## src/rtl/pipelined_universal_shifter_if.sv

```systemverilog
// pipelined_universal_shifter_if: operand/result handshake bundle for the pipelined shifter
interface pipelined_universal_shifter_if #(parameter int WIDTH = 16, parameter int SHW = 4);
  logic             in_valid;
  logic             in_ready;
  logic [WIDTH-1:0] A;
  logic [SHW-1:0]   Shift;
  logic [2:0]       Mode;
  logic             out_valid;
  logic             out_ready;
  logic [WIDTH-1:0] out;
  logic [SHW:0]     occupancy;
  modport master (output in_valid, A, Shift, Mode, out_ready, input in_ready, out_valid, out, occupancy);
  modport slave  (input in_valid, A, Shift, Mode, out_ready, output in_ready, out_valid, out, occupancy);
endinterface

```

## src/rtl/pipelined_universal_shifter.sv

```systemverilog
// pipelined_universal_shifter: log-stage barrel shifter, stage k shifts by 2^k, whole pipe stalls on output backpressure
module pipelined_universal_shifter #(
  parameter int WIDTH = 16,
  parameter int SHW   = 4
) (
  input logic clk,
  input logic reset,
  pipelined_universal_shifter_if.slave bus
);
  logic [WIDTH-1:0] data_q [SHW];
  logic [WIDTH-1:0] data_d [SHW];
  logic [WIDTH-1:0] src_data [SHW];
  logic [SHW-1:0]   shamt_q [SHW];
  logic [SHW-1:0]   shamt_d [SHW];
  logic [SHW-1:0]   src_shamt [SHW];
  logic [2:0]       mode_q [SHW];
  logic [2:0]       src_mode [SHW];
  logic [SHW-1:0]   vld_q;
  logic [SHW-1:0]   src_vld;
  logic [SHW:0]     occ_q;
  logic [SHW:0]     occ_d;
  logic             adv;
  logic             acc;
  logic             ret;

  function automatic logic [WIDTH-1:0] step(input logic [WIDTH-1:0] d, input logic [2:0] m, input int n);
    logic signed [WIDTH-1:0] asr;
    asr = $signed(d) >>> n;
    return m == 3'b000 ? d >> n :
           m == 3'b001 ? d << n :
           m == 3'b010 ? asr :
           m == 3'b011 ? (d >> n) | (d << (WIDTH - n)) :
           m == 3'b100 ? (d << n) | (d >> (WIDTH - n)) : d;
  endfunction

  // remaining shift bits travel right-aligned, so every stage consumes bit 0
  always_comb begin
    src_data[0]  = bus.A;
    src_shamt[0] = bus.Shift;
    src_mode[0]  = bus.Mode;
    src_vld[0]   = bus.in_valid;
    for (int k = 1; k < SHW; k++) begin
      src_data[k]  = data_q[k-1];
      src_shamt[k] = shamt_q[k-1];
      src_mode[k]  = mode_q[k-1];
      src_vld[k]   = vld_q[k-1];
    end
    for (int k = 0; k < SHW; k++) begin
      data_d[k]  = src_shamt[k][0] ? step(src_data[k], src_mode[k], 1 << k) : src_data[k];
      shamt_d[k] = src_shamt[k] >> 1;
    end
  end

  assign adv           = !vld_q[SHW-1] | bus.out_ready;
  assign acc           = bus.in_valid & adv;
  assign ret           = vld_q[SHW-1] & bus.out_ready;
  assign occ_d         = occ_q + (SHW+1)'(acc) - (SHW+1)'(ret);
  assign bus.in_ready  = adv;
  assign bus.out_valid = vld_q[SHW-1];
  assign bus.out       = data_q[SHW-1];
  assign bus.occupancy = occ_q;

  always_ff @(posedge clk or posedge reset)
    if (reset) begin
      vld_q <= '0;
      occ_q <= '0;
      for (int k = 0; k < SHW; k++) begin
        data_q[k]  <= '0;
        shamt_q[k] <= '0;
        mode_q[k]  <= '0;
      end
    end else begin
      occ_q <= occ_d;
      if (adv) begin
        vld_q   <= src_vld;
        data_q  <= data_d;
        shamt_q <= shamt_d;
        mode_q  <= src_mode;
      end
    end
endmodule

```

## src/flat_wrapper.sv

```systemverilog
// flat-port wrapper written by rule: the top's interface ports become plain ports
module pipelined_universal_shifter_flat 
#(
  parameter int WIDTH = 16,
  parameter int SHW   = 4
)
  (clk, reset, bus_in_valid, bus_A, bus_Shift, bus_Mode, bus_out_ready, bus_in_ready, bus_out_valid, bus_out, bus_occupancy);
  pipelined_universal_shifter_if #(.WIDTH(WIDTH), .SHW(SHW)) bus_i ();
  input logic clk;
  input logic reset;
  input wire logic [$bits(bus_i.in_valid)-1:0] bus_in_valid;
  input wire logic [$bits(bus_i.A)-1:0] bus_A;
  input wire logic [$bits(bus_i.Shift)-1:0] bus_Shift;
  input wire logic [$bits(bus_i.Mode)-1:0] bus_Mode;
  input wire logic [$bits(bus_i.out_ready)-1:0] bus_out_ready;
  output wire logic [$bits(bus_i.in_ready)-1:0] bus_in_ready;
  output wire logic [$bits(bus_i.out_valid)-1:0] bus_out_valid;
  output wire logic [$bits(bus_i.out)-1:0] bus_out;
  output wire logic [$bits(bus_i.occupancy)-1:0] bus_occupancy;
  assign bus_i.in_valid = bus_in_valid;
  assign bus_i.A = bus_A;
  assign bus_i.Shift = bus_Shift;
  assign bus_i.Mode = bus_Mode;
  assign bus_i.out_ready = bus_out_ready;
  assign bus_in_ready = bus_i.in_ready;
  assign bus_out_valid = bus_i.out_valid;
  assign bus_out = bus_i.out;
  assign bus_occupancy = bus_i.occupancy;
  pipelined_universal_shifter #(.WIDTH(WIDTH), .SHW(SHW)) u_core (.clk(clk), .reset(reset), .bus(bus_i));
endmodule
```

## config.mk

```make
export PLATFORM = asap7
export DESIGN_NAME = pipelined_universal_shifter_flat
export DESIGN_NICKNAME = d
export VERILOG_FILES = /design/src/rtl/pipelined_universal_shifter_if.sv /design/src/rtl/pipelined_universal_shifter.sv /design/src/flat_wrapper.sv
export SDC_FILE = /design/constraint.sdc
export NUM_CORES = 1
export LEC_CHECK = 0
export ABC_AREA = 1
export BUFFER_PORTS_ARGS = -buffer_cell BUFx2_ASAP7_75t_R
export CAP_MARGIN = 40
export CORE_MARGIN = 1
export CORE_UTILIZATION = 30
export CORNER = BC
export CTS_BUF_LIST = BUFx2_ASAP7_75t_R
export DETAILED_ROUTE_END_ITERATION = 12
export PLACE_DENSITY = 0.58
export SLEW_MARGIN = 10
export SYNTH_ARGS = -nofsm -noshare
export SYNTH_HDL_FRONTEND = slang
export SYNTH_SLANG_ARGS = --single-unit
```

## constraint.sdc

```tcl
# times in ps, capacitances in fF
create_clock -name clk -period 220 [get_ports clk]
set_input_delay 11 -clock clk [delete_from_list [all_inputs] [get_ports clk]]
set_output_delay 11 -clock clk [all_outputs]
set_load 3 [all_outputs]
```

==> impl_metrics.ini, run 1 <==
[outcome]
status = finished with violations
violations = negative setup slack

[yosys]
yosysTopAreaCell = DFFASRHQNx1
synth.distinct_cells = 33
yosys-top-cells-area = DFFASRHQNx1, OAI21x1, NOR2x1
synthTopCellsByCount = OAI21x1, INVx1, NOR2x1
syn_inst = 869
synth-compound-area-share_pct = 35.09
yosys.area_share.adder_pct = 0.1916
synthesis.area_um2 = 106.5
synth_xor_area_share_pct = 0.9034
netlist.area_leader.share_pct = 31.32
synthMostInstantiatedCell = OAI21x1
ys_ff_latch = 88
synth-simple-area-share_pct = 21.87
avgSynthCellArea_um2 = 0.1226
seq_area_frac_synth_pct = 31.32
yosys_warnings = 1
ys.flop_type = DFFASRHQNx1
synth_comb_area_leader = compound AO/OA/AOI/OAI gates
async_reset_ff_share_pct = 100.0

[sta]
clock.fmax_mhz = 4455
setup_viol_count_final = 9
rsz0062_at_grt = true
slew_headroom_pct = 54.00
hold_viol = 0
slew_violations = 0
worst_slack_ps = -4.482
post-route-period-util_pct = 102.0
tightest_slew_ps = 147.2
fin_crit_ps = 224.5
hold_ws_ps = 3.463
finClkSkew_ps = 5.501

[worst_setup_path]
crit_type = flip-flop to flip-flop
path_buf_inv = 3
cp_max_fo = 62
cp_data_required_time_ps = 258
critical-path-max-stage-delay_ps = 50
critical_path_arrival_ps = 263
cpMaxStageDelayCell = DFFASRHQNx1
end_kind = flip-flop
path_delay_family = simple AND/OR/NAND/NOR gates
path_cells = BUFx3, NOR2x2, BUFx24, AND2x2, AOI21x1, BUFx2
start_kind = flip-flop

[final_layout]
area_delta_synth_final_pct = 15.49
fin_cells = 1206
layout.nets = 1091
finalInstanceArea_um2 = 123.0
layout-drive-gt1-share_pct = 27.62
antenna_cells = 0

[floorplanning]
die_w_um = 20.84
die-area_um2 = 434.4
design.core.area_um2 = 350.1
rows = 69
ios = 50
start_util_pct = 30.43
die_y_um = 20.84

[global_route]
busiest_layer = M2
overflow = 0
gr-usage-m3_pct = 12.97
grt_pass1_wl_mm = 3.519
use_m4_pct = 1.385
grt_pass1_vias = 7224
track_usage_pct = 6.140
grt_start_max_net_pins = 124
m2_usage_pct = 14.30

[route]
routed_wl_mm = 2.137
wire_per_inst_um = 1.772
drc = 0
via_per_inst = 6.172
drt_iter0_drc = 132
drt_first_pass_iters = 3
drtAntennaViolNets = 0
dr_total_vias = 7444

[placement]
portBuffers = 49
place.gp.congestion = 0.5989
hpwlAfterDp_mm = 1.614
placed_cells = 1103
post_dp_cell_area_um2 = 114.8
pre_cts_ws_ps = 6.855

[hold_path]
hp-class = input port to flip-flop

[power]
p_int_mw = 2.500
pwr-share-comb_pct = 67.0
power.total_mw = 4.876
powerDensity_nw_per_um2 = 39630
pwr-share-seq_pct = 27.2
p_sw_share_pct = 48.72
clkPwrFrac_pct = 5.8
leakage_nw = 59.79
ir_drop_mv = 8.952
power_switching_mw = 2.376

[clock_tree]
cts_buffer_depth = 2
root_buffer = BUFx2
clk_latency_ps = 51
cts_tree = built
cts_buffers = 9
cts_sinks = 88
htree_levels = 3
clk_pin_slew_ps = 34

[flow_run]
cap_violations = 0
==> cell type report <==
cell class,count,area (µm²)
flip-flops and latches,88,33.36
tie cells,88,3.849
repair buffers,162,13.40
fillers,1774,227.1
well taps,138,4.024
clock inverters,6,0.4228
clock buffers,10,0.7290
multi-input cells,600,61.97
inverters,114,5.278
==> cells in the final DEF (no fill, tap or decap), types with 2 or more instances in the layout <==
cell and count:
BUFx3 37, OA21x2 50, AOI21x1 59, INVx1 101
AOI211x1 6, INVx3 9, BUFx2 127, AOI22x1 19
OAI21x1 104, OR3x1 3, NOR2x2 6, NAND3x1 7
NOR2x1 100, TIEHIx1 88, NAND2x2 4, AND2x4 2
DFFASRHQNx1 88, BUFx6f 6, AND3x1 6, AND2x2 34
NAND2x1 83, XOR2x2 6, OAI22x1 6, AO21x1 98
INVx2 9
==> registers in the layout, summed over array words and instances, names as in the netlist <==
| register | flops |
|---|---|
| u_core.vld_q | 4 |
| u_core.mode_q | 9 |
| u_core.bus.occupancy | 5 |
| u_core.data_q | 48 |
| u_core.bus.out | 16 |
| u_core.shamt_q | 3 |
| u_core.shamt_d | 3 |
==> timing repair <==
action,CTS,global route
cloned,0,1
hold endpoints to repair,42,2
endpoints found under the setup margin,1,17
gates resized for setup,2,14
setup buffers,2,5
pin swaps,0,3
hold buffers,78,1
==> power by group through the flow <==
stage / Clock, mW / Combinational (mW) / Sequential (mW)
6_report: 0.281 / 3.27 / 1.33
5_1_grt: 0.310 / 3.43 / 1.35
4_1_cts: 0.291 / 3.21 / 1.33
3_5_place_dp: 0 / 3.12 / 1.35
3_3_place_gp: 0 / 3.10 / 1.35
2_1_floorplan: 0 / 2.91 / 1.27
==> through the flow <==
step                      utilization [%]  TNS [ps]
after floorplan                         -    -3.472
after global placement              32.80         0
after detailed placement            32.80         0
after CTS                           34.82    -2.818
after global routing                35.14    -37.05
final                               35.14    -20.37
==> routing by layer <==
layer | vias to the layer above | routed length [µm]
M3 | 186 | 1098
M6 | 0 | 0
M1 | 3125 | -
M7 | - | 0
M2 | 4106 | 919
M5 | 0 | 28
M4 | 27 | 91
==> worst min-delay path: cells and delay by family <==
family                 cells  cell delay [ps]
AO/OA/AOI/OAI              1               13
buffers and inverters      3               35
AND/OR/NAND/NOR            1               10
==> logic make-up (layout without fill, tap and decap cells) <==
kind of cell | count (synthesis) | after routing
adders and majority gates | 1 | 1
and+or+nand+nor | 251 | 251
buffers and inverters | 180 | 292
other | 1 | 88
AOI/OAI and AO/OA | 342 | 342
DFF | 88 | 88
xor gates and xnor gates | 6 | 6
==> final timing paths <==
check | start | depth (start not counted) | to | slack [ps]
min in group asynchronous | reset | 6 | u_core.shamt_q[12] | 14
min | bus_Mode[0] | 5 | u_core.mode_q[9] | 3
min reg2reg | u_core.vld_q[2] | 1 | u_core.vld_q[3] | 34
max | u_core.vld_q[3] | 6 | u_core.data_q[62] | -4
max reg2reg | u_core.vld_q[3] | 6 | u_core.data_q[62] | -4
max in group asynchronous | reset | 6 | u_core.data_q[25] | 175
Note: power is estimated with default switching activity, not from simulation.
==> run 2, diff against run 1 <==
--- a/config.mk
+++ b/config.mk
@@ -8,12 +8,11 @@
 export ABC_AREA = 1
 export BUFFER_PORTS_ARGS = -buffer_cell BUFx2_ASAP7_75t_R
 export CAP_MARGIN = 40
-export CORE_MARGIN = 1
+export CORE_MARGIN = 2
 export CORE_UTILIZATION = 30
 export CORNER = BC
 export CTS_BUF_LIST = BUFx2_ASAP7_75t_R
 export DETAILED_ROUTE_END_ITERATION = 12
-export PLACE_DENSITY = 0.58
 export SLEW_MARGIN = 10
 export SYNTH_ARGS = -nofsm -noshare
 export SYNTH_HDL_FRONTEND = slang
==> impl_metrics.ini, run 2 (synthesis results as in run 1) <==
[clock_tree]
clk_pin_slew_ps = 39
cts_buffer_depth = 2
htree_levels = 3
cts_buffers = 9
root_buffer = BUFx2
clk_latency_ps = 53
cts_tree = built
cts_sinks = 88

[worst_setup_path]
crit_type = flip-flop to flip-flop
cpMaxStageDelayCell = DFFASRHQNx1
path_delay_family = flip-flops
end_kind = flip-flop
r2r_start = u_core.vld_q[3]
startpoint = u_core.vld_q[3]
cp.depth = 6
regToRegEndpoint = u_core.data_q[56]
path_buf_inv = 3
cp_data_required_time_ps = 259
critical-path-max-stage-delay_ps = 57
start_kind = flip-flop
reg2regPathDepth = 6
r2r_slack_ps = -14
critical_path_arrival_ps = 273
cp-endpoint = u_core.data_q[56]
cp_common_cell = BUFx2
path_cells = NOR2x2, BUFx12f, AO21x1, BUFx2, OAI21x1, BUFx2
cp_max_fo = 70

[final_layout]
largest-register = u_core.data_q
layout-drive-gt1-share_pct = 27.28
fillers = 1787
fin_cells = 1201
antenna_cells = 0
final_common_cell = BUFx2
final_cell_mix = BUFx2, OAI21x1, INVx1
area_delta_synth_final_pct = 14.92
layout.nets = 1086
largest_reg_flops = 48

[sta]
slew_violations = 0
slew_headroom_pct = 44.42
rsz0062_at_grt = true
tightest_slew_ps = 177.9
hold_ws_ps = 5.060
setup_tns_ps = -29.80
post-route-period-util_pct = 106.5
worst_slack_ps = -14.22
hold_viol = 0
fin_crit_ps = 234.2
clock.fmax_mhz = 4270
finClkSkew_ps = 6.416
setup_viol_count_final = 8

[global_route]
grt_pass1_vias = 7323
grt_pass1_wl_mm = 3.685
grt_start_max_net_pins = 89
busiest_layer = M2
m2_usage_pct = 11.91
use_m4_pct = 1.391
gr-usage-m3_pct = 10.99
track_usage_pct = 5.240
overflow = 0

[power]
clkPwrFrac_pct = 6.4
ir_drop_mv = 8.242
pwr-share-seq_pct = 27.4
pwr-share-comb_pct = 66.1
power_switching_mw = 2.401
powerDensity_nw_per_um2 = 39790
p_int_mw = 2.470
p_sw_share_pct = 49.29
leakage_nw = 59.11

[floorplanning]
die_w_um = 22.84
ios = 50
die-area_um2 = 521.8
rows = 69
design.core.area_um2 = 349.1
die_y_um = 22.84
start_util_pct = 30.51

[flow_run]
cap_violations = 0

[route]
drc = 0
drt_first_pass_iters = 4
routed_wl_mm = 2.204
drtAntennaViolNets = 0
drt_iter0_drc = 196
dr_total_vias = 7676
wire_per_inst_um = 1.835
via_per_inst = 6.391

[outcome]
violations = negative setup slack
status = finished with violations

[hold_path]
hp-class = input port to flip-flop

[placement]
placed_cells = 1105
portBuffers = 49
place.gp.congestion = 0.5785
hpwlAfterDp_mm = 1.687
-- run 2: power by group through the flow --
stage	combinational, mW	sequential (mW)	clock (mW)
final	3.22	1.34	0.314
after global routing	3.39	1.36	0.343
after global placement	3.11	1.36	0
after CTS	3.22	1.34	0.322
after detailed placement	3.13	1.36	0
after floorplan	2.91	1.27	0
-- run 2: layout make-up --
type,count,area (µm²),share of cell area [%]
multi-input combinational,600,61.97,50.62
sequential,88,33.36,27.25
timing repair buffer,157,12.42,10.15
inverter,114,5.278,4.312
tap,138,4.024,3.287
tie,88,3.849,3.144
clock inverter,7,0.8602,0.7027
clock buffer,9,0.6561,0.5360
-- run 2: worst min-delay path by stage --
stage / cells after the start / end / startpoint
final: 5 / u_core.bus.occupancy[3] / bus_in_valid
after global routing: 5 / u_core.bus.occupancy[3] / bus_in_valid
after CTS: 5 / u_core.data_q[52] / bus_Mode[2]
after detailed placement: 2 / u_core.shamt_d[8] / bus_Shift[2]
after global placement: 2 / u_core.shamt_d[9] / bus_Shift[3]
after floorplan: 1 / u_core.shamt_q[12] / bus_Shift[1]
-- run 2: through the flow --
step / cell area [µm²] / util (%) / worst slack, ps / power (mW)
6_report: 122.4 / 35.07 / -14.22 / 4.871
5_1_grt: 122.4 / 35.07 / -8.990 / 5.094
4_1_cts: 122.2 / 35.02 / -1.480 / 4.879
3_5_place_dp: 114.8 / 32.90 / 7.212 / 4.490
3_3_place_gp: 114.8 / 32.90 / 9.137 / 4.470
2_1_floorplan: 110.4 / - / -3.472 / 4.176
-- run 2: timing repair --
action / 4_1_cts / 5_1_grt
pin swaps: 0 / 2
gates resized for setup: 2 / 5
setup buffers: 1 / 2
setup endpoints to repair: 1 / 16
hold buffers: 79 / 3
endpoints found under the hold margin: 115 / 4
-- run 2: tightest hold or removal path, delay by kind of cell --
family / cells / cell delay, ps
buffers and inverters: 2 / 24
and+or+nand+nor: 2 / 22
xor gates and xnor gates: 1 / 18
-- run 2: routing by layer --
metal | wire (µm) | vias up
M1 | - | 3115
M2 | 918 | 4269
M3 | 1129 | 255
M4 | 119 | 37
M5 | 37 | 0
M6 | 0 | 0
M7 | 0 | -
==> run 3, diff against run 2 <==
--- a/config.mk
+++ b/config.mk
@@ -8,6 +8,7 @@
 export ABC_AREA = 1
 export BUFFER_PORTS_ARGS = -buffer_cell BUFx2_ASAP7_75t_R
 export CAP_MARGIN = 40
+export CORE_ASPECT_RATIO = 0.75
 export CORE_MARGIN = 2
 export CORE_UTILIZATION = 30
 export CORNER = BC
==> impl_metrics.ini, run 3 (synthesis results as in run 1) <==
[worst_setup_path]
regToRegEndpoint = u_core.data_q[56]
cp_max_fo = 123
start_kind = flip-flop
critical-path-max-stage-delay_ps = 59
reg2regPathDepth = 6
cp_data_required_time_ps = 263
critical_path_arrival_ps = 263
cpMaxStageDelayCell = DFFASRHQNx1
r2r_slack_ps = 0.1
r2r_start = u_core.vld_q[3]
cp_common_cell = BUFx2
end_kind = flip-flop
path_cells = NOR2x2, BUFx24, AO21x1, BUFx2, OAI21x1, BUFx2
crit_type = flip-flop to flip-flop

[final_layout]
final_common_cell = BUFx2
antenna_cells = 0
largest_reg_flops = 48
finalInstanceArea_um2 = 122.9
area_delta_synth_final_pct = 15.38
fillers = 1679
largest-register = u_core.data_q
final_cell_mix = BUFx2, OAI21x1, INVx1
final_core_util_pct = 35.63
layout-drive-gt1-share_pct = 27.96
layout.nets = 1096

[placement]
post_dp_cell_area_um2 = 114.2
hpwlAfterDp_mm = 1.741
portBuffers = 49
pre_cts_ws_ps = 7.129
place.gp.congestion = 0.5708

[route]
drc = 0
wire_per_inst_um = 1.975
drt_first_pass_iters = 4
drt_iter0_drc = 201
dr_total_vias = 7947
via_per_inst = 6.673
routed_wl_mm = 2.352
drtAntennaViolNets = 0

[sta]
hold_ws_ps = 5.471
hold_viol = 0
worst_slack_ps = 0.1179
clock.fmax_mhz = 4548
finClkSkew_ps = 6.162
rsz0062_at_grt = true
setup_tns_ps = 0
slew_violations = 0
fin_crit_ps = 219.9
tightest_slew_ps = 131.7
slew_headroom_pct = 58.83
setup_viol_count_final = 0
post-route-period-util_pct = 99.95

[flow_run]
cap_violations = 0

[clock_tree]
cts_tree = built
clk_pin_slew_ps = 35
cts_sinks = 88
cts_buffers = 9
htree_levels = 3
cts_buffer_depth = 2
root_buffer = BUFx2
clk_latency_ps = 54

[power]
pwr-share-comb_pct = 66.1
powerDensity_nw_per_um2 = 39930
clkPwrFrac_pct = 6.6
p_sw_share_pct = 49.54
pwr-share-seq_pct = 27.3
leakage_nw = 59.59
ir_drop_mv = 11.20
p_int_mw = 2.476
power_switching_mw = 2.431

[floorplanning]
rows = 59
die_y_um = 20.32
die-area_um2 = 523.4
ios = 50
die_w_um = 25.76
start_util_pct = 30.88
design.core.area_um2 = 344.9

[global_route]
grt_pass1_wl_mm = 3.755
track_usage_pct = 5.441
grt_start_max_net_pins = 124
overflow = 0
grt_pass1_vias = 7086

[hold_path]
min_path_cells = 5
hold_start = bus_Mode[1]
hp-class = input port to flip-flop
hold-path-endpoint = u_core.mode_q[10]

[outcome]
status = finished clean
==> run 3: cell count changes in the layout (fill, tap and decap cells not counted) <==
cell,before,now
CKINVDCx5p33,0,1
INVx2,6,7
AND2x2,34,32
BUFx2,135,147
BUFx6f,6,4
BUFx24,0,1
AND2x4,2,4
INVx3,10,9
BUFx12f,1,0
INVx5,2,1
==> run 3: power groups by stage <==
stage	logic, mW	registers (mW)	clock network (mW)
after CTS	3.22	1.34	0.328
after floorplan	2.91	1.27	0
after global placement	3.11	1.36	0
after global routing	3.41	1.36	0.347
final	3.25	1.34	0.322
after detailed placement	3.13	1.36	0
==> run 3: layout make-up <==
cell class	count	area, µm²	area share (%)
tie	88	3.849	3.132
tap	118	3.441	2.800
timing repair buffer	167	13.18	10.72
clock buffer	9	0.6561	0.5338
sequential	88	33.36	27.14
inverter	114	5.278	4.294
multi-input combinational	600	62.08	50.51
clock inverter	7	1.064	0.8660
==> run 3: timing repair <==
item                                    CTS  global route
pin swaps                                 0             2
setup buffers                             0             4
endpoints found under the setup margin    1            14
hold buffers                             87             2
gates resized for setup                   2             4
hold endpoints to repair                 64             2
==> run 3: worst max-delay path by stage <==
stage                          from                       to  cells after the start  slack (ps)
finish              u_core.vld_q[3]        u_core.data_q[56]                      6         0.1
CTS                 u_core.vld_q[3]  u_core.bus.occupancy[4]                      8        0.03
global route        u_core.vld_q[3]  u_core.bus.occupancy[4]                      8          -3
global placement    u_core.vld_q[3]  u_core.bus.occupancy[4]                      8           9
floorplan           u_core.vld_q[3]  u_core.bus.occupancy[4]                      8          -3
detailed placement  u_core.vld_q[3]  u_core.bus.occupancy[4]                      8           7
==> run 3: per-layer routing <==
metal	part of all wire [%]	routed length, µm	GRT usage [%]	up-vias
M5	1.1	27	0.7013	0
M3	47	1103	10.15	298
M1	-	-	-	3135
M4	7.4	173	1.819	31
M7	0	0	0	-
M2	45	1047	13.81	4483
M6	0	0	0	0
==> run 3: worst max-delay path: cells and delay by family, from the launching register on <==
family | cells | cell delay (ps)
flip-flops | 1 | 59
buffers and inverters | 3 | 55
AO/OA/AOI/OAI | 2 | 38
AND/OR/NAND/NOR | 1 | 17
==> run 3: metrics by stage <==
step,instances,power (mW)
4_1_cts,1185,4.891
3_5_place_dp,1082,4.493
5_1_grt,1191,5.117
6_report,1191,4.908
3_3_place_gp,1082,4.474
2_1_floorplan,956,4.176
